$ cat config.mk
export PLATFORM = ihp-sg13g2
export DESIGN_NAME = calc_exec_ctrl
export DESIGN_NICKNAME = d
export VERILOG_FILES = /design/src/rtl/calc_pkg.sv /design/src/rtl/calc_bin2bcd.sv /design/src/rtl/calc_exec_ctrl.sv
export SDC_FILE = /design/constraint.sdc
export NUM_CORES = 1
export LEC_CHECK = 0
export BUFFER_PORTS_ARGS = -buffer_cell sg13g2_buf_4
export CORE_MARGIN = 17
export CORE_UTILIZATION = 50
export DETAILED_ROUTE_END_ITERATION = 7
export PLACE_DENSITY = 0.68
export SYNTH_ARGS = -nofsm -noshare
export SYNTH_HDL_FRONTEND = slang
export SYNTH_SLANG_ARGS = --single-unit
export TNS_END_PERCENT = 30
$ cat constraint.sdc
create_clock -name clk -period 6.6 [get_ports clk]
set_input_delay 0 -clock clk [delete_from_list [all_inputs] [get_ports clk]]
set_output_delay 0 -clock clk [all_outputs]
set_load 0.01 [all_outputs]
$ cat src/rtl/calc_pkg.sv
`default_nettype none
// ============================================================================
//  Module      : calc_pkg
//  Description : Shared constants, state encoding and BCD helpers for the
//                calculator execution controller.
//  Revision    : 1.0 - initial release
// ============================================================================
package calc_pkg;

    localparam int BCD_DIGIT_W = 4;
    localparam int BIN_W       = 7;
    localparam int RES_W       = 14;

    localparam logic [3:0] OP_ADD = 4'ha;
    localparam logic [3:0] OP_SUB = 4'hb;
    localparam logic [3:0] OP_MUL = 4'hc;
    localparam logic [3:0] OP_DIV = 4'hd;

    localparam logic [2:0] ITER_LAST = 3'd6;

    typedef enum logic [2:0] {
        S_IDLE = 3'd0,
        S_LOAD = 3'd1,
        S_EXEC = 3'd2,
        S_CONV = 3'd3,
        S_DONE = 3'd4
    } state_t;

    function automatic logic bcd_byte_ok(input logic [7:0] bcd);
        return (bcd[7:4] <= 4'd9) && (bcd[3:0] <= 4'd9);
    endfunction

    // tens*10 + ones; only meaningful for valid BCD
    function automatic logic [BIN_W-1:0] bcd_byte_to_bin(input logic [7:0] bcd);
        logic [7:0] w_t;
        w_t = ({4'd0, bcd[7:4]} << 3) + ({4'd0, bcd[7:4]} << 1) + {4'd0, bcd[3:0]};
        return w_t[BIN_W-1:0];
    endfunction

endpackage
`default_nettype wire

$ cat src/rtl/calc_bin2bcd.sv
`default_nettype none
// ============================================================================
//  Module      : calc_bin2bcd
//  Description : Sequential double-dabble converter, one input bit per cycle.
//  Revision    : 1.0 - initial release
// ============================================================================
module calc_bin2bcd
    import calc_pkg::*;
#(
    parameter int WIDTH  = 14,
    parameter int DIGITS = 4
) (
    input  logic                            clk,
    input  logic                            rst,
    input  logic                            start,
    input  logic [WIDTH-1:0]                bin,
    output logic                            done,
    output logic [BCD_DIGIT_W*DIGITS-1:0]   bcd
);

    localparam int BCD_W = BCD_DIGIT_W * DIGITS;
    localparam int SH_W  = BCD_W + WIDTH;
    localparam int CNT_W = $clog2(WIDTH);
    localparam logic [CNT_W-1:0] c_first_left = CNT_W'(WIDTH - 1);
    localparam logic [CNT_W-1:0] c_one        = CNT_W'(1);

    logic [SH_W-1:0]  r_shift;
    logic [CNT_W-1:0] r_cnt;
    logic             r_done;
    logic [SH_W-1:0]  w_step_in;
    logic [SH_W-1:0]  w_adj;
    logic [SH_W-1:0]  w_step;

    // The first shift happens on the start edge; BCD digits are zero then,
    // so no adjust is needed and the result is ready WIDTH edges later.
    assign w_step_in = start ? {{BCD_W{1'b0}}, bin} : r_shift;
    assign w_adj[WIDTH-1:0] = w_step_in[WIDTH-1:0];

    generate
        for (genvar d = 0; d < DIGITS; d++) begin : g_digit
            localparam int LSB = WIDTH + BCD_DIGIT_W * d;
            assign w_adj[LSB +: BCD_DIGIT_W] =
                (w_step_in[LSB +: BCD_DIGIT_W] >= 4'd5) ?
                4'(w_step_in[LSB +: BCD_DIGIT_W] + 4'd3) :
                w_step_in[LSB +: BCD_DIGIT_W];
        end
    endgenerate

    assign w_step = {w_adj[SH_W-2:0], 1'b0};

    always_ff @(posedge clk or posedge rst) begin
        if (rst) begin
            r_shift <= '0;
            r_cnt   <= '0;
            r_done  <= 1'b0;
        end else if (start) begin
            r_shift <= w_step;
            r_cnt   <= c_first_left;
            r_done  <= 1'b0;
        end else if (r_cnt != '0) begin
            r_shift <= w_step;
            r_cnt   <= r_cnt - c_one;
            if (r_cnt == c_one) begin
                r_done <= 1'b1;
            end
        end
    end

    // done is sticky until the next start so the shorter instance waits
    assign done = r_done;
    assign bcd  = r_shift[SH_W-1 -: BCD_W];

endmodule
`default_nettype wire

$ cat src/rtl/calc_exec_ctrl.sv
`default_nettype none
// ============================================================================
//  Module      : calc_exec_ctrl
//  Description : Sequenced add/sub/mul/div engine on 2-digit BCD operands
//                with a 4-digit BCD result and done/err/neg flags.
//  Revision    : 1.0 - initial release
// ============================================================================
module calc_exec_ctrl
    import calc_pkg::*;
#(
    parameter bit SIGNED_SUB = 1'b1
) (
    input  logic        clk,
    input  logic        rst,
    input  logic        start,
    input  logic [3:0]  op,
    input  logic [7:0]  a_bcd,
    input  logic [7:0]  b_bcd,
    output logic        busy,
    output logic        done,
    output logic        err,
    output logic        neg,
    output logic [15:0] res_bcd,
    output logic [7:0]  rem_bcd
);

    state_t             r_state;
    state_t             w_state_next;

    logic [7:0]         r_a_bcd;
    logic [7:0]         r_b_bcd;
    logic [3:0]         r_op;
    logic [2:0]         r_cnt;
    logic [RES_W-1:0]   r_acc;
    logic               r_neg_pend;

    logic [BIN_W-1:0]   w_a_bin;
    logic [BIN_W-1:0]   w_b_bin;
    logic               w_a_lt_b;
    logic               w_load_err;
    logic               w_exec_last;
    logic               w_conv_start;
    logic               w_out_ok;
    logic               w_out_err;
    logic [7:0]         w_trial;
    logic               w_trial_ge;
    logic [BIN_W-1:0]   w_rem_step;
    logic [RES_W-1:0]   w_acc_next;
    logic [RES_W-1:0]   w_res_bin;
    logic [BIN_W-1:0]   w_rem_bin;
    logic [15:0]        w_res_conv;
    logic [7:0]         w_rem_conv;
    logic               w_res_done;
    logic               w_rem_done;

    assign w_a_bin  = bcd_byte_to_bin(r_a_bcd);
    assign w_b_bin  = bcd_byte_to_bin(r_b_bcd);
    assign w_a_lt_b = (w_a_bin < w_b_bin);

    always_comb begin
        w_load_err = 1'b0;
        if (!bcd_byte_ok(r_a_bcd) || !bcd_byte_ok(r_b_bcd)) begin
            w_load_err = 1'b1;
        end else begin
            case (r_op)
                OP_ADD, OP_MUL: w_load_err = 1'b0;
                OP_SUB:         w_load_err = w_a_lt_b && !SIGNED_SUB;
                OP_DIV:         w_load_err = (w_b_bin == '0);
                default:        w_load_err = 1'b1;
            endcase
        end
    end

    // Restoring division keeps {partial remainder, quotient} in r_acc
    assign w_trial    = {r_acc[RES_W-1:BIN_W], r_acc[BIN_W-1]};
    assign w_trial_ge = (w_trial >= {1'b0, w_b_bin});
    assign w_rem_step = w_trial_ge ? 7'(w_trial - {1'b0, w_b_bin}) : w_trial[BIN_W-1:0];

    always_comb begin
        w_acc_next = r_acc;
        case (r_op)
            OP_ADD: w_acc_next = RES_W'(w_a_bin) + RES_W'(w_b_bin);
            OP_SUB: w_acc_next = w_a_lt_b ? (RES_W'(w_b_bin) - RES_W'(w_a_bin))
                                          : (RES_W'(w_a_bin) - RES_W'(w_b_bin));
            OP_MUL: w_acc_next = w_b_bin[r_cnt] ? (r_acc + (RES_W'(w_a_bin) << r_cnt)) : r_acc;
            OP_DIV: w_acc_next = {w_rem_step, r_acc[BIN_W-2:0], w_trial_ge};
            default: w_acc_next = r_acc;
        endcase
    end

    assign w_res_bin = (r_op == OP_DIV) ? {{(RES_W-BIN_W){1'b0}}, w_acc_next[BIN_W-1:0]} : w_acc_next;
    assign w_rem_bin = (r_op == OP_DIV) ? w_acc_next[RES_W-1:BIN_W] : '0;

    // State register
    always_ff @(posedge clk or posedge rst) begin
        if (rst) begin
            r_state <= S_IDLE;
        end else begin
            r_state <= w_state_next;
        end
    end

    // Next-state logic; the error path holds LOAD one extra cycle
    always_comb begin
        w_state_next = r_state;
        case (r_state)
            S_IDLE: if (start) w_state_next = S_LOAD;
            S_LOAD: begin
                if (!w_load_err)        w_state_next = S_EXEC;
                else if (r_cnt == 3'd1) w_state_next = S_DONE;
            end
            S_EXEC: if (w_exec_last) w_state_next = S_CONV;
            S_CONV: if (w_res_done && w_rem_done) w_state_next = S_DONE;
            S_DONE: w_state_next = S_IDLE;
            default: w_state_next = S_IDLE;
        endcase
    end

    // Control strobes decoded from the current state
    always_comb begin
        w_exec_last  = 1'b1;
        w_conv_start = 1'b0;
        w_out_ok     = 1'b0;
        w_out_err    = 1'b0;
        if ((r_op == OP_MUL) || (r_op == OP_DIV)) begin
            w_exec_last = (r_cnt == ITER_LAST);
        end
        case (r_state)
            S_LOAD: w_out_err    = w_load_err && (r_cnt == 3'd1);
            S_EXEC: w_conv_start = w_exec_last;
            S_CONV: w_out_ok     = w_res_done && w_rem_done;
            default: ;
        endcase
    end

    always_ff @(posedge clk or posedge rst) begin
        if (rst) begin
            r_a_bcd    <= '0;
            r_b_bcd    <= '0;
            r_op       <= '0;
            r_cnt      <= '0;
            r_acc      <= '0;
            r_neg_pend <= 1'b0;
        end else begin
            case (r_state)
                S_IDLE: begin
                    if (start) begin
                        r_a_bcd <= a_bcd;
                        r_b_bcd <= b_bcd;
                        r_op    <= op;
                        r_cnt   <= '0;
                    end
                end
                S_LOAD: begin
                    r_cnt      <= w_load_err ? (r_cnt + 3'd1) : 3'd0;
                    r_acc      <= (r_op == OP_DIV) ? RES_W'(w_a_bin) : '0;
                    r_neg_pend <= (r_op == OP_SUB) && w_a_lt_b;
                end
                S_EXEC: begin
                    r_acc <= w_acc_next;
                    r_cnt <= r_cnt + 3'd1;
                end
                default: ;
            endcase
        end
    end

    always_ff @(posedge clk or posedge rst) begin
        if (rst) begin
            busy    <= 1'b0;
            done    <= 1'b0;
            err     <= 1'b0;
            neg     <= 1'b0;
            res_bcd <= '0;
            rem_bcd <= '0;
        end else begin
            busy <= (w_state_next != S_IDLE);
            done <= (w_state_next == S_DONE);
            if (w_out_err) begin
                err     <= 1'b1;
                neg     <= 1'b0;
                res_bcd <= '0;
                rem_bcd <= '0;
            end else if (w_out_ok) begin
                err     <= 1'b0;
                neg     <= r_neg_pend;
                res_bcd <= w_res_conv;
                rem_bcd <= w_rem_conv;
            end
        end
    end

    calc_bin2bcd #(
        .WIDTH  (RES_W),
        .DIGITS (4)
    ) u_res_conv (
        .clk   (clk),
        .rst   (rst),
        .start (w_conv_start),
        .bin   (w_res_bin),
        .done  (w_res_done),
        .bcd   (w_res_conv)
    );

    calc_bin2bcd #(
        .WIDTH  (BIN_W),
        .DIGITS (2)
    ) u_rem_conv (
        .clk   (clk),
        .rst   (rst),
        .start (w_conv_start),
        .bin   (w_rem_bin),
        .done  (w_rem_done),
        .bcd   (w_rem_conv)
    );

endmodule
`default_nettype wire
Word-level counts from Yosys, hierarchy flattened
Cells that the tools add are included.

Register bits: 123. Input port bits: 23. Output and inout bits: 28. Word-level logic and storage cells: 145.

Add/sub/neg operators: 18. Order comparisons: 13. Eq/ne operators: 13. Shift-type cells: 1. Multiplexer cells: 55. Reduce and logical (&&, ||, !) cells: 26.

Operators with widths (number): 30-bit two-way mux (3); 14-bit one-hot mux with 4 select lines (1); 15-bit two-way mux (3); 14-bit two-way mux (3); 3-bit two-way mux (11); 16-bit two-way mux (2); 14-bit one-hot mux with 2 select lines (1); 4-bit by 3-bit greater-or-equal comparator with 1-bit output, second input constant (6); 4-bit two-way mux (6); 7-bit two-way mux (3); 4-bit by 2-bit adder with 4-bit output, second input constant (4); 4-bit equality test, second input constant (4); 4-bit less-or-equal comparator, second input constant (4); 1-bit two-way mux (16); 8-bit two-way mux (2); 7-bit by 7-bit subtractor with 8-bit output (2); 14-bit adder (1); 7-bit by 4-bit adder with 7-bit output (2); 7-bit by 5-bit adder with 7-bit output (2); 7-bit by 3-bit << shifter with 14-bit output (1); 3-bit one-hot mux with 4 select lines (1); 2-bit nonzero test (6); 3-bit by 1-bit equality test with 1-bit output, second input constant (3); 3-bit one-hot mux with 3 select lines (1); 24 further kinds (38).

Logic depth before layout (Yosys ltp)
Gate-level depths: netlist (run 1).

Depth after elaboration: 12. Gate-level depth with buffers: 17. Gate-level depth less buffers: 13.

By module
From an unflattened synthesis (run 1), not the netlist that was laid out.

Cell total of the unflattened synthesis: 1200. Area, all modules: 16685.6 um^2.

By module, submodules not included: calc_exec_ctrl (times used 1, cells an instance 911, area an instance 11578.2 um^2, seq. area each 3331.2 um^2); calc_bin2bcd (u_res_conv) (times used 1, cells an instance 190, area an instance 3347.5 um^2, seq. area each 1665.6 um^2); calc_bin2bcd (u_rem_conv) (times used 1, cells an instance 99, area an instance 1759.9 um^2, seq. area each 881.8 um^2).

Least setup slack after synthesis (run 1)
OpenSTA, ideal clock, no wires.

Kind: reg-to-reg. Start point: register r_a_bcd[5]. End point: register r_acc[10]. Library setup time: 0.128 ns. Arrival: 2.161 ns. Data required time: 6.472 ns. Path slack: 4.311 ns. Stages on the path, launching flop included: 17. Buffers on the path: 3. Clock period less this slack: 2.289 ns. Path through: dfrbpq_1 buf_16 xnor2_1 xor2_1 a22oi_1 nand3_1 buf_8 a21oi_1 a22oi_1 a221oi_1 or4_1 buf_4 a221oi_1 or4_1 and4_1 nor3_2 o21ai_1.

Word-level cells in the longest chain between the ends: 7. Elaborated cells between the ends (all ways): 11. Classes of those cells: add/sub: 5; order compare: 1; shift: 1; mux: 4.

Ends and longest elaborated chain: from (decl) (line calc_exec_ctrl.sv:30) `logic [7:0] r_a_bcd;`; from (signal assigned) (line calc_exec_ctrl.sv:138) `r_a_bcd <= '0;`; from (signal assigned) (line calc_exec_ctrl.sv:148) `r_a_bcd <= a_bcd;`; 7-bit by 5-bit adder with 7-bit output (*) (line calc_pkg.sv:36) `w_t = ({4'd0, bcd[7:4]} << 3) + ({4'd0, bcd[7:4]} << 1) + {4'd0, bcd[3:0]};`; 7-bit by 4-bit adder with 7-bit output (*) (line calc_pkg.sv:36); 7-bit by 3-bit << shifter with 14-bit output (line calc_exec_ctrl.sv:85) `OP_MUL: w_acc_next = w_b_bin[r_cnt] ? (r_acc + (RES_W'(w_a_bin) << r_cnt)) : r_acc;`; 14-bit adder (line calc_exec_ctrl.sv:85); 14-bit two-way mux (line calc_exec_ctrl.sv:85); 14-bit one-hot mux with 4 select lines (*) (line calc_exec_ctrl.sv:81) `case (r_op)`; 14-bit one-hot mux with 2 select lines (*) (line calc_exec_ctrl.sv:145) `case (r_state)`; to (signal assigned) (line calc_exec_ctrl.sv:156) `r_acc <= (r_op == OP_DIV) ? RES_W'(w_a_bin) : '0;`; to (signal assigned) (line calc_exec_ctrl.sv:160) `r_acc <= w_acc_next;`; to (decl) (line calc_exec_ctrl.sv:34) `logic [RES_W-1:0] r_acc;`.

Every way passes the cells marked *; elsewhere a longest branch is shown, timed or not. A chain may end at the register's enable or synchronous reset.

Worst setup path in the final report (run 1)
Start point: register r_a_bcd[3]. End point: register r_acc[4].

Word-level cells in the longest chain between the ends: 6. Elaborated cells between the ends (all ways): 12. Classes of those cells: add/sub: 5; order compare: 1; shift: 1; mux: 5.

Ends and longest elaborated chain (line): 7-bit by 4-bit adder with 7-bit output (*) (calc_pkg.sv:36); 7-bit by 3-bit << shifter with 14-bit output (calc_exec_ctrl.sv:85); 14-bit adder (calc_exec_ctrl.sv:85); 14-bit two-way mux (calc_exec_ctrl.sv:85); 14-bit one-hot mux with 4 select lines (calc_exec_ctrl.sv:81); 14-bit one-hot mux with 2 select lines (*) (calc_exec_ctrl.sv:145).

Marked as above.

==> out/qor.log, run 1 <==
qor: clocking.clk-insertion-delay-late 0.37 ns
qor: timing.fin_worst_skew 0.0155 ns
qor: timing.clock_period_minus_worst_slack 3.06 ns
qor: worst_setup_path.worst-r2r-cell-count 15
qor: worst_setup_path.critical_path.reg2reg.endpoint r_acc[4]$_DFFE_PP0P_
qor: clocking.tritoncts.num_buffers 49
qor: final_layout.layout-drive-gt1-share 8.14%
qor: drt.routed-wl-metal4 1980 um
qor: global_routing.antenna_found_initial 0
qor: worst_setup_path.reg2reg_setup_slack 3.54 ns
qor: worst_setup_path.worst-path-max-fanout 8
qor: synthesis.yosys.cell_types.count 36
qor: global_routing.first_global_vias 8885
qor: global_routing.grt_remaining_overflow 0
qor: final_layout.antenna_fix_cells 0
qor: placement.final_hpwl_dp 27000 um
qor: run.max_cap_violations 0
qor: synthesis.synth-main-ff-cell sg13g2_dfrbpq_1
qor: synthesis.avg_inst_size_synth 13.5 um^2
qor: clocking.clk_pin_slew_worst_paths 0.03 ns
qor: final_layout.synthToLayoutAreaGrowth 13.9%
qor: synthesis.synthesized_cell_area 16500 um^2
qor: final_layout.layout.nets 1344
qor: status.run_status finished, violations left
qor: clocking.cts_tree done
qor: placement.gpl.final_weighted_congestion 0.489
qor: floorplan.standard_cell_rows 47
qor: timing.setup_viol_count_final 0
qor: worst_setup_path.worst-path-buf-inv 3
qor: clocking.cts.htree.levels 5
qor: synthesis.synth_warnings 1
qor: drt.detailroute.via_count 9108
qor: global_routing.grt_start_max_net_pins 17
qor: placement.pre_cts_slack 3.67 ns
qor: timing.setup_slack 3.54 ns
qor: timing.maxSlewHeadroom 72.6%
qor: synthesis.syn_inst 1222
qor: worst_setup_path.critPathSlowestCell sg13g2_a221oi_1
qor: status.violations_in_the_final_reports fanout limit
qor: clocking.clock-sinks 120
qor: worst_setup_path.timing.critical_path.cells buf_1 -> buf_1 -> buf_1 -> xor2_1 -> nor3_1 -> nor2_1 -> o21ai_1 -> a22oi_1 -> o21ai_1 -> a21oi_1 -> nor2_2 -> mux2_1 -> xor2_1 -> a221oi_1 -> o21ai_1
qor: timing.drv_slew 0
qor: worst_setup_path.crit_path_max_incr_delay 0.25 ns
qor: floorplan.die_area 46500 um^2
qor: worst_setup_path.r2r-start r_a_bcd[3]$_DFFE_PP0P_
qor: worst_setup_path.critPathRequiredTime 6.83 ns
qor: floorplan.tapCellCount 0
qor: drt.metal3_wire_length 15900 um
qor: clocking.max-clock-path-buffers 3
qor: worst_setup_path.critical_path_class register to register
qor: worst_setup_path.crit_arrival 3.29 ns
qor: placement.placement.io_buffers 50
qor: drt.route.detailed.vias_per_inst 6.86
qor: floorplan.initial_cell_density_of_the_core 51.3%
qor: drt.route.detailed.wl_per_inst 26.8 um
qor: floorplan.number_of_ports_placed_on_the_die_boundary 51
qor: worst_setup_path.worst_setup_start_kind register
qor: synthesis.synth-seq-cells 120
qor: timing.worstMarginPinSlew 0.687 ns
qor: drt.routed_wirelength 35500 um
qor: timing.rsz_0062_raised_after_global_routing false
qor: timing.number_of_max_fanout_violations_in_the_final_report 1
qor: final_layout.utilization 58.4%
qor: synthesis.synth_fp_nets 1245
qor: drt.first_iter_violations 492
qor: floorplan.fp.dieW 216 um
qor: timing.timing.final.hold_violations 0
qor: final_layout.layout.cells.non_filler 1327
qor: placement.dp.cells 1249
qor: clocking.clock_tree.root_cell sg13g2_buf_8
qor: floorplan.die_h 216 um
qor: floorplan.core-area 32100 um^2
qor: worst_setup_path.worst_path_dominant_cell_family compound AO/OA/AOI/OAI gates
qor: drt.route.antenna.remaining_nets 0
qor: hold_path.timing.hold.worst.class input pin to async pin
qor: global_routing.wire_length_of_the_first_global_routing_pass 56500 um
qor: timing.clock.fmax 0.327 GHz
qor: worst_setup_path.end_kind register
qor: drt.drc 0
qor: drt.firstDrtPassIters 5
qor: global_routing.grtUsageTotal 10.3%
qor: synthesis.yosysSeqAreaShare 35.7%
qor: timing.summed_negative_setup_slack_over_all_endpoints 0 ns
qor: drt.wirelength_metal2 17600 um
qor: timing.timing.final.crit_share 46.3%
registers in the layout (all words and copies together) (netlist names):
signal,count
u_res_conv.done,1
u_rem_conv.r_shift,14
res_bcd,16
u_res_conv.r_shift,29
r_b_bcd,8
r_state,2
r_acc,14
r_a_bcd,8
rem_bcd,8
u_rem_conv.r_cnt,3
u_res_conv.r_cnt,4
r_cnt,3
err,1
busy,1
r_op,4
u_rem_conv.done,1
r_neg_pend,1
neg,1
done,1
worst reg2reg max path, stage by stage, from the launching register on:
cell and delay, ns:
sg13g2_dfrbpq_1 0.22, sg13g2_buf_1 0.17, sg13g2_buf_1 0.15, sg13g2_buf_1 0.16
sg13g2_xor2_1 0.23, sg13g2_nor3_1 0.24, sg13g2_nor2_1 0.24, sg13g2_o21ai_1 0.17
sg13g2_a22oi_1 0.09, sg13g2_o21ai_1 0.21, sg13g2_a21oi_1 0.19, sg13g2_nor2_2 0.20
sg13g2_mux2_1 0.21, sg13g2_xor2_1 0.10, sg13g2_a221oi_1 0.25, sg13g2_o21ai_1 0.09
synth_stat cells, types with 27 or more instances:
cell	count	area (um^2)
sg13g2_dfrbpq_1	120	5880
sg13g2_buf_1	106	769
sg13g2_nand2_1	145	1050
sg13g2_a22oi_1	43	466
sg13g2_inv_1	41	223
sg13g2_xnor2_1	38	552
sg13g2_a21oi_1	108	980
sg13g2_mux2_1	45	816
sg13g2_a221oi_1	28	406
sg13g2_nand3_1	62	562
sg13g2_and2_1	37	336
sg13g2_a21o_1	27	343
sg13g2_o21ai_1	136	1230
sg13g2_nor2_1	93	675
sg13g2_nor3_1	28	254
kinds of logic (layout without fill, tap and decap cells):
logic type	Yosys count	count (layout)	synth area share (%)
XOR/XNOR	57	57	5.02
AND/OR/NAND/NOR	486	486	25.4
multiplexers	45	45	4.95
flip-flops	120	120	35.7
buffers and inverters	170	275	7.97
AO/OA/AOI/OAI	344	344	21.0
what timing repair did:
action	in CTS	in global routing
hold endpoints to repair	21	0
setup buffers	0	0
hold buffers	21	0
resized for setup	0	0
how the worst max path moves through the flow:
stage	start	end	slack (ns)	depth (start not counted)
final	r_a_bcd[3]$_DFFE_PP0P_	r_acc[4]$_DFFE_PP0P_	3.54	15
after global routing	r_a_bcd[3]$_DFFE_PP0P_	u_res_conv.r_shift[3]$_DFFE_PP0P_	3.36	15
after CTS	r_a_bcd[3]$_DFFE_PP0P_	u_res_conv.r_shift[5]$_DFFE_PP0P_	3.65	15
after detailed placement	r_a_bcd[3]$_DFFE_PP0P_	u_res_conv.r_shift[5]$_DFFE_PP0P_	3.67	15
after global placement	r_a_bcd[3]$_DFFE_PP0P_	u_res_conv.r_shift[5]$_DFFE_PP0P_	3.67	15
after floorplan	r_a_bcd[5]$_DFFE_PP0P_	r_acc[10]$_DFFE_PP0P_	4.31	16
final cells by class:
class,instances,area (um^2)
Clock buffer,49,1500
Clock inverter,8,43.5
Fill cell,1737,13400
Inverter,41,223
Multi-Input combinational cell,932,9300
Sequential cell,120,5880
Timing Repair Buffer,177,1840
layout by cell type (no fill, tap or decap), types with 37 or more instances in the layout:
cell               n
sg13g2_inv_1      49
sg13g2_buf_4      50
sg13g2_mux2_1     45
sg13g2_nand2_1   145
sg13g2_and2_1     37
sg13g2_nand3_1    62
sg13g2_buf_1     106
sg13g2_a22oi_1    43
sg13g2_dfrbpq_1  120
sg13g2_nor2_1     93
sg13g2_a21oi_1   108
sg13g2_xnor2_1    38
sg13g2_o21ai_1   136
per-stage QoR:
stage	hold slack, ns	cell area [um^2]
floorplan	0.131	16500
global route	0.103	18800
global placement	0.195	16900
finish	0.0947	18800
detailed placement	0.195	16900
CTS	0.0830	18800
routing by layer:
| layer | vias up | global-route usage [%] | share of wire (%) |
|---|---|---|---|
| Metal1 | 4546 | - | - |
| Metal2 | 4247 | 25.0 | 50 |
| Metal3 | 311 | 16.5 | 45 |
| Metal4 | 4 | 0.495 | 5.6 |
| Metal5 | - | 0 | 0.037 |
Power of run 1 is left out: the tool's default activity adds up to more than one toggle a clock period on the data nets, which glitch-free logic cannot reach.
==> inputs of run 2 (changes only) <==
Clock period 6.6 ns to 3 ns, I/O delays scaled along.
==> out/qor.log, run 2 (synthesis results as in run 1) <==
qor: timing.clock_period_minus_worst_slack 2.77 ns
qor: placement.final_hpwl_dp 28100 um
qor: timing.fin_worst_skew 0.0261 ns
qor: worst_setup_path.crit_arrival 3.00 ns
qor: final_layout.layout.nets 1370
qor: drt.first_iter_violations 677
qor: final_layout.reg_top3 u_res_conv.r_shift x29, res_bcd x16
qor: global_routing.grt_start_max_net_pins 17
qor: timing.number_of_max_fanout_violations_in_the_final_report 1
qor: timing.timing.final.hold_violations 0
qor: floorplan.fp.dieW 216 um
qor: worst_setup_path.worst_setup_start_kind register
qor: clocking.clock-sinks 120
qor: hold_path.timing.hold.worst.class input pin to async pin
qor: worst_setup_path.critPathRequiredTime 3.23 ns
qor: worst_setup_path.worst-path-max-fanout 8
qor: floorplan.die_h 216 um
qor: timing.rsz_0062_raised_after_global_routing true
qor: placement.dp.cells 1265
qor: final_layout.synthToLayoutAreaGrowth 15.3%
qor: worst_setup_path.critical_path_class register to register
qor: clocking.cts.htree.levels 5
qor: floorplan.standard_cell_rows 47
qor: clocking.clk-insertion-delay-late 0.38 ns
qor: final_layout.top_register u_res_conv.r_shift
qor: final_layout.layout-drive-gt1-share 8.65%
qor: timing.setup_viol_count_final 0
qor: clocking.tritoncts.num_buffers 49
qor: floorplan.die_area 46500 um^2
qor: global_routing.first_global_vias 8918
qor: floorplan.number_of_ports_placed_on_the_die_boundary 51
qor: final_layout.layout.cells.non_filler 1353
qor: timing.drv_slew 0
qor: clocking.max-clock-path-buffers 3
qor: placement.pre_cts_slack 0.204 ns
qor: run.max_cap_violations 0
qor: global_routing.antenna_found_initial 0
qor: drt.route.detailed.vias_per_inst 6.79
qor: placement.placement.io_buffers 50
qor: drt.routed-wl-metal4 1850 um
qor: global_routing.grt_remaining_overflow 0
qor: timing.clock.fmax 0.361 GHz
qor: floorplan.tapCellCount 0
qor: worst_setup_path.end_kind register
qor: status.violations_in_the_final_reports fanout limit
qor: clocking.clk_pin_slew_worst_paths 0.02 ns
qor: drt.wirelength_metal2 18300 um
qor: global_routing.wire_length_of_the_first_global_routing_pass 57800 um
qor: final_layout.mostFrequentLayoutCells sg13g2_nand2_1 (145), sg13g2_o21ai_1 (136), sg13g2_buf_1 (126)
qor: final_layout.antenna_fix_cells 0
qor: status.run_status finished, violations left
qor: global_routing.grtUsageTotal 10.6%
qor: final_layout.largest_register_ff_count 29
qor: timing.timing.final.crit_share 92.3%
qor: clocking.clock_tree.root_cell sg13g2_buf_8
qor: timing.maxSlewHeadroom 80.4%
qor: drt.routed_wirelength 36600 um
qor: drt.route.detailed.wl_per_inst 27.1 um
qor: floorplan.initial_cell_density_of_the_core 51.3%
qor: clocking.cts_tree done
qor: drt.firstDrtPassIters 5
qor: drt.drc 0
qor: timing.setup_slack 0.231 ns
qor: drt.route.antenna.remaining_nets 0
qor: placement.gpl.final_weighted_congestion 0.501
qor: drt.detailroute.via_count 9181
qor: timing.whs 0.0242 ns
qor: timing.worstMarginPinSlew 0.492 ns
qor: drt.metal3_wire_length 16500 um
qor: floorplan.core-area 32100 um^2
qor: final_layout.layout_commonest_cell sg13g2_nand2_1
run 2: final timing paths:
| kind | start | cells after the start | slack, ns | endpoint |
|---|---|---|---|---|
| setup / recovery | r_b_bcd[4]$_DFFE_PP0P_ | 15 | 0.23 | u_res_conv.r_shift[3]$_DFFE_PP0P_ |
| hold reg to reg | u_rem_conv.r_shift[6]$_DFFE_PP0P_ | 2 | 0.28 | u_rem_conv.r_shift[6]$_DFFE_PP0P_ |
| min in group clk | b_bcd[7] | 3 | 0.20 | r_b_bcd[7]$_DFFE_PP0P_ |
| hold / removal | rst | 2 | 0.02 | r_b_bcd[4]$_DFFE_PP0P_ |
| setup reg to reg | r_b_bcd[4]$_DFFE_PP0P_ | 15 | 0.23 | u_res_conv.r_shift[3]$_DFFE_PP0P_ |
| max in group asynchronous | rst | 6 | 2.05 | u_res_conv.r_shift[4]$_DFFE_PP0P_ |
run 2: per-layer routing:
metal   track usage [%]  up-vias  share of wire, %
Metal1                -     4603                 -
Metal2             26.1     4270                50
Metal3             17.0      304                45
Metal4           0.0857        4               5.0
Metal5                0        -             0.019
run 2: repair_timing:
item | 4_1_cts | 5_1_grt
resized for setup | 0 | 6
hold buffers | 21 | 0
setup buffers | 0 | 10
endpoints found under the hold margin | 21 | 0
endpoints found under the setup margin | 0 | 12
run 2: area by class of cell:
type / instances / area, um^2
Clock buffer: 49 / 1500
Clock inverter: 8 / 43.5
Fill cell: 1759 / 13100
Inverter: 41 / 223
Multi-Input combinational cell: 932 / 9320
Sequential cell: 120 / 5880
Timing Repair Buffer: 203 / 2040
run 2: critical path, cell delays in order (launching register included):
cell and delay (ns):
sg13g2_dfrbpq_1 0.20, sg13g2_buf_1 0.18, sg13g2_nand2_1 0.09, sg13g2_xnor2_1 0.21, sg13g2_buf_2 0.19, sg13g2_and2_1 0.13, sg13g2_o21ai_1 0.14, sg13g2_o21ai_1 0.14
sg13g2_a22oi_1 0.08, sg13g2_o21ai_1 0.22, sg13g2_a21oi_1 0.19, sg13g2_nor2_2 0.20, sg13g2_mux2_1 0.21, sg13g2_xnor2_1 0.10, sg13g2_a221oi_1 0.24, sg13g2_o21ai_1 0.10
run 2: stage by stage:
stage / TNS, ns / util (%) / cell area (um^2)
CTS: 0 / 58.8 / 18900
detailed placement: 0 / 52.9 / 17000
finish: 0 / 59.1 / 19000
floorplan: 0 / - / 16500
global route: -0.00522 / 59.1 / 19000
global placement: 0 / 52.9 / 17000
Power of run 2 is left out for the same reason.
==> inputs of run 3 (changes only) <==
Settings changed: GPL_TIMING_DRIVEN set to 0, MAX_ROUTING_LAYER set to Metal4, SKIP_CTS_REPAIR_TIMING set to 1.
==> out/qor.log, run 3 (synthesis results as in run 1) <==
qor: status.run_status finished, violations left
qor: status.violations_in_the_final_reports fanout limit
qor: floorplan.standard_cell_rows 47
qor: drt.routed_wirelength 40100 um
qor: drt.route.antenna.remaining_nets 0
qor: timing.rsz_0062_raised_after_global_routing true
qor: drt.drc 0
qor: clocking.cts.htree.levels 5
qor: final_layout.synthToLayoutAreaGrowth 21.5%
qor: final_layout.top_register u_res_conv.r_shift
qor: drt.first_iter_violations 665
qor: timing.timing.final.hold_violations 0
qor: final_layout.layout_commonest_cell sg13g2_buf_1
qor: final_layout.fillCellCount 1747
qor: placement.placement.io_buffers 50
qor: timing.number_of_max_fanout_violations_in_the_final_report 1
qor: final_layout.layout-drive-gt1-share 10.9%
qor: global_routing.grt_remaining_overflow 0
qor: floorplan.die_area 46500 um^2
qor: global_routing.antenna_found_initial 0
qor: floorplan.initial_cell_density_of_the_core 51.3%
qor: worst_setup_path.crit_arrival 3.08 ns
qor: timing.setup_viol_count_final 0
qor: final_layout.layout.nets 1481
qor: clocking.tritoncts.num_buffers 49
qor: final_layout.reg_top3 u_res_conv.r_shift x29, res_bcd x16
qor: timing.maxSlewHeadroom 82.5%
qor: final_layout.regArea 5880 um^2
qor: clocking.max-clock-path-buffers 3
qor: final_layout.footprint_of_the_multi_input_gates 9340 um^2
qor: final_layout.mostFrequentLayoutCells sg13g2_buf_1 (197), sg13g2_nand2_1 (145), sg13g2_o21ai_1 (136)
qor: final_layout.largest_register_ff_count 29
qor: final_layout.antenna_fix_cells 0
qor: timing.drv_slew 0
qor: timing.clock.fmax 0.352 GHz
qor: timing.fin_worst_skew 0.00687 ns
qor: placement.dp.cells 1364
qor: drt.route.detailed.vias_per_inst 6.67
qor: global_routing.grtUsageTotal 15.6%
qor: drt.detailroute.via_count 9766
qor: clocking.cts_tree done
qor: floorplan.core-area 32100 um^2
qor: worst_setup_path.worst-path-max-fanout 8
qor: hold_path.timing.hold.worst.class input pin to async pin
qor: drt.route.detailed.wl_per_inst 27.4 um
qor: global_routing.grt_start_max_net_pins 17
qor: timing.timing.final.crit_share 94.6%
qor: clocking.clk-insertion-delay-late 0.37 ns
qor: worst_setup_path.critical_path_class register to register
qor: clocking.clock_tree.root_cell sg13g2_buf_8
qor: placement.final_hpwl_dp 30600 um
qor: floorplan.die_h 216 um
qor: worst_setup_path.worst_setup_start_kind register
qor: worst_setup_path.end_kind register
qor: global_routing.first_global_vias 9161
qor: final_layout.layout.cells.non_filler 1464
qor: floorplan.fp.dieW 216 um
qor: clocking.clk_pin_slew_worst_paths 0.03 ns
qor: drt.firstDrtPassIters 4
qor: worst_setup_path.critPathRequiredTime 3.24 ns
qor: global_routing.wire_length_of_the_first_global_routing_pass 61000 um
qor: clocking.clock-sinks 120
qor: placement.gpl.final_weighted_congestion 0.608
qor: timing.worstMarginPinSlew 0.439 ns
qor: timing.clock_period_minus_worst_slack 2.84 ns
qor: floorplan.tapCellCount 0
qor: run.max_cap_violations 0
qor: floorplan.number_of_ports_placed_on_the_die_boundary 51
[run 3: changes by cell type in the layout (fill, tap and decap cells not counted), moves of 4 or more]
| cell | change |
|---|---|
| sg13g2_buf_1 | +71 |
| sg13g2_buf_4 | +5 |
| sg13g2_buf_8 | +4 |
| sg13g2_buf_2 | +30 |
[run 3: through the flow]
stage          instance area [um^2]  TNS [ns]  hold slack (ns)  setup slack (ns)  utilization [%]
5_1_grt                       20000   -0.0301           0.0867           -0.0128             62.3
2_1_floorplan                 16500         0            0.131             0.711                -
3_5_place_dp                  17900   -0.0236            0.195           -0.0177             55.6
3_3_place_gp                  17200    -17.87            0.195            -0.207             53.5
6_report                      20000         0           0.0691             0.161             62.3
4_1_cts                       19400    -0.189           -0.198           -0.0606             60.4
[run 3: path summary, 6_finish.rpt]
path | start | endpoint | slack [ns] | cells past startpoint
setup / recovery | r_a_bcd[1]$_DFFE_PP0P_ | u_res_conv.r_shift[11]$_DFFE_PP0P_ | 0.16 | 19
hold / removal | rst | r_a_bcd[0]$_DFFE_PP0P_ | 0.07 | 3
setup reg to reg | r_a_bcd[1]$_DFFE_PP0P_ | u_res_conv.r_shift[11]$_DFFE_PP0P_ | 0.16 | 19
hold reg to reg | u_rem_conv.r_shift[6]$_DFFE_PP0P_ | u_rem_conv.r_shift[6]$_DFFE_PP0P_ | 0.29 | 2
max in group asynchronous | rst | r_cnt[0]$_DFFE_PP0P_ | 2.04 | 7
min in group clk | a_bcd[4] | r_a_bcd[4]$_DFFE_PP0P_ | 0.20 | 3
[run 3: layout make-up]
class	instances	share of cell area, %
inverter	41	1.11
multi-input combinational	932	46.6
buffer	129	5.45
timing repair buffer	185	9.74
sequential	120	29.4
clock inverter	8	0.217
clock buffer	49	7.51
[run 3: per-layer routing]
| layer | GRT usage (%) | vias to the layer above | wire length [um] |
|---|---|---|---|
| Metal1 | - | 4824 | - |
| Metal2 | 28.0 | 4469 | 19500 |
| Metal3 | 17.7 | 473 | 17500 |
| Metal4 | 0.676 | 0 | 3080 |
| Metal5 | - | - | 0 |
[run 3: critical path, cell delays in order, from the launching register on]
cell and delay [ns]:
sg13g2_dfrbpq_1 0.17, sg13g2_buf_4 0.10, sg13g2_buf_8 0.08, sg13g2_buf_1 0.19, sg13g2_o21ai_1 0.12, sg13g2_nor4_1 0.21, sg13g2_or3_1 0.19, sg13g2_nor2_2 0.08
sg13g2_a221oi_1 0.17, sg13g2_buf_2 0.12, sg13g2_nand4_1 0.09, sg13g2_buf_2 0.11, sg13g2_a221oi_1 0.13, sg13g2_or4_1 0.15, sg13g2_buf_4 0.12, sg13g2_a221oi_1 0.11
sg13g2_or4_1 0.22, sg13g2_and4_1 0.12, sg13g2_o21ai_1 0.18, sg13g2_o21ai_1 0.07
Power of run 3 is left out for the same reason.
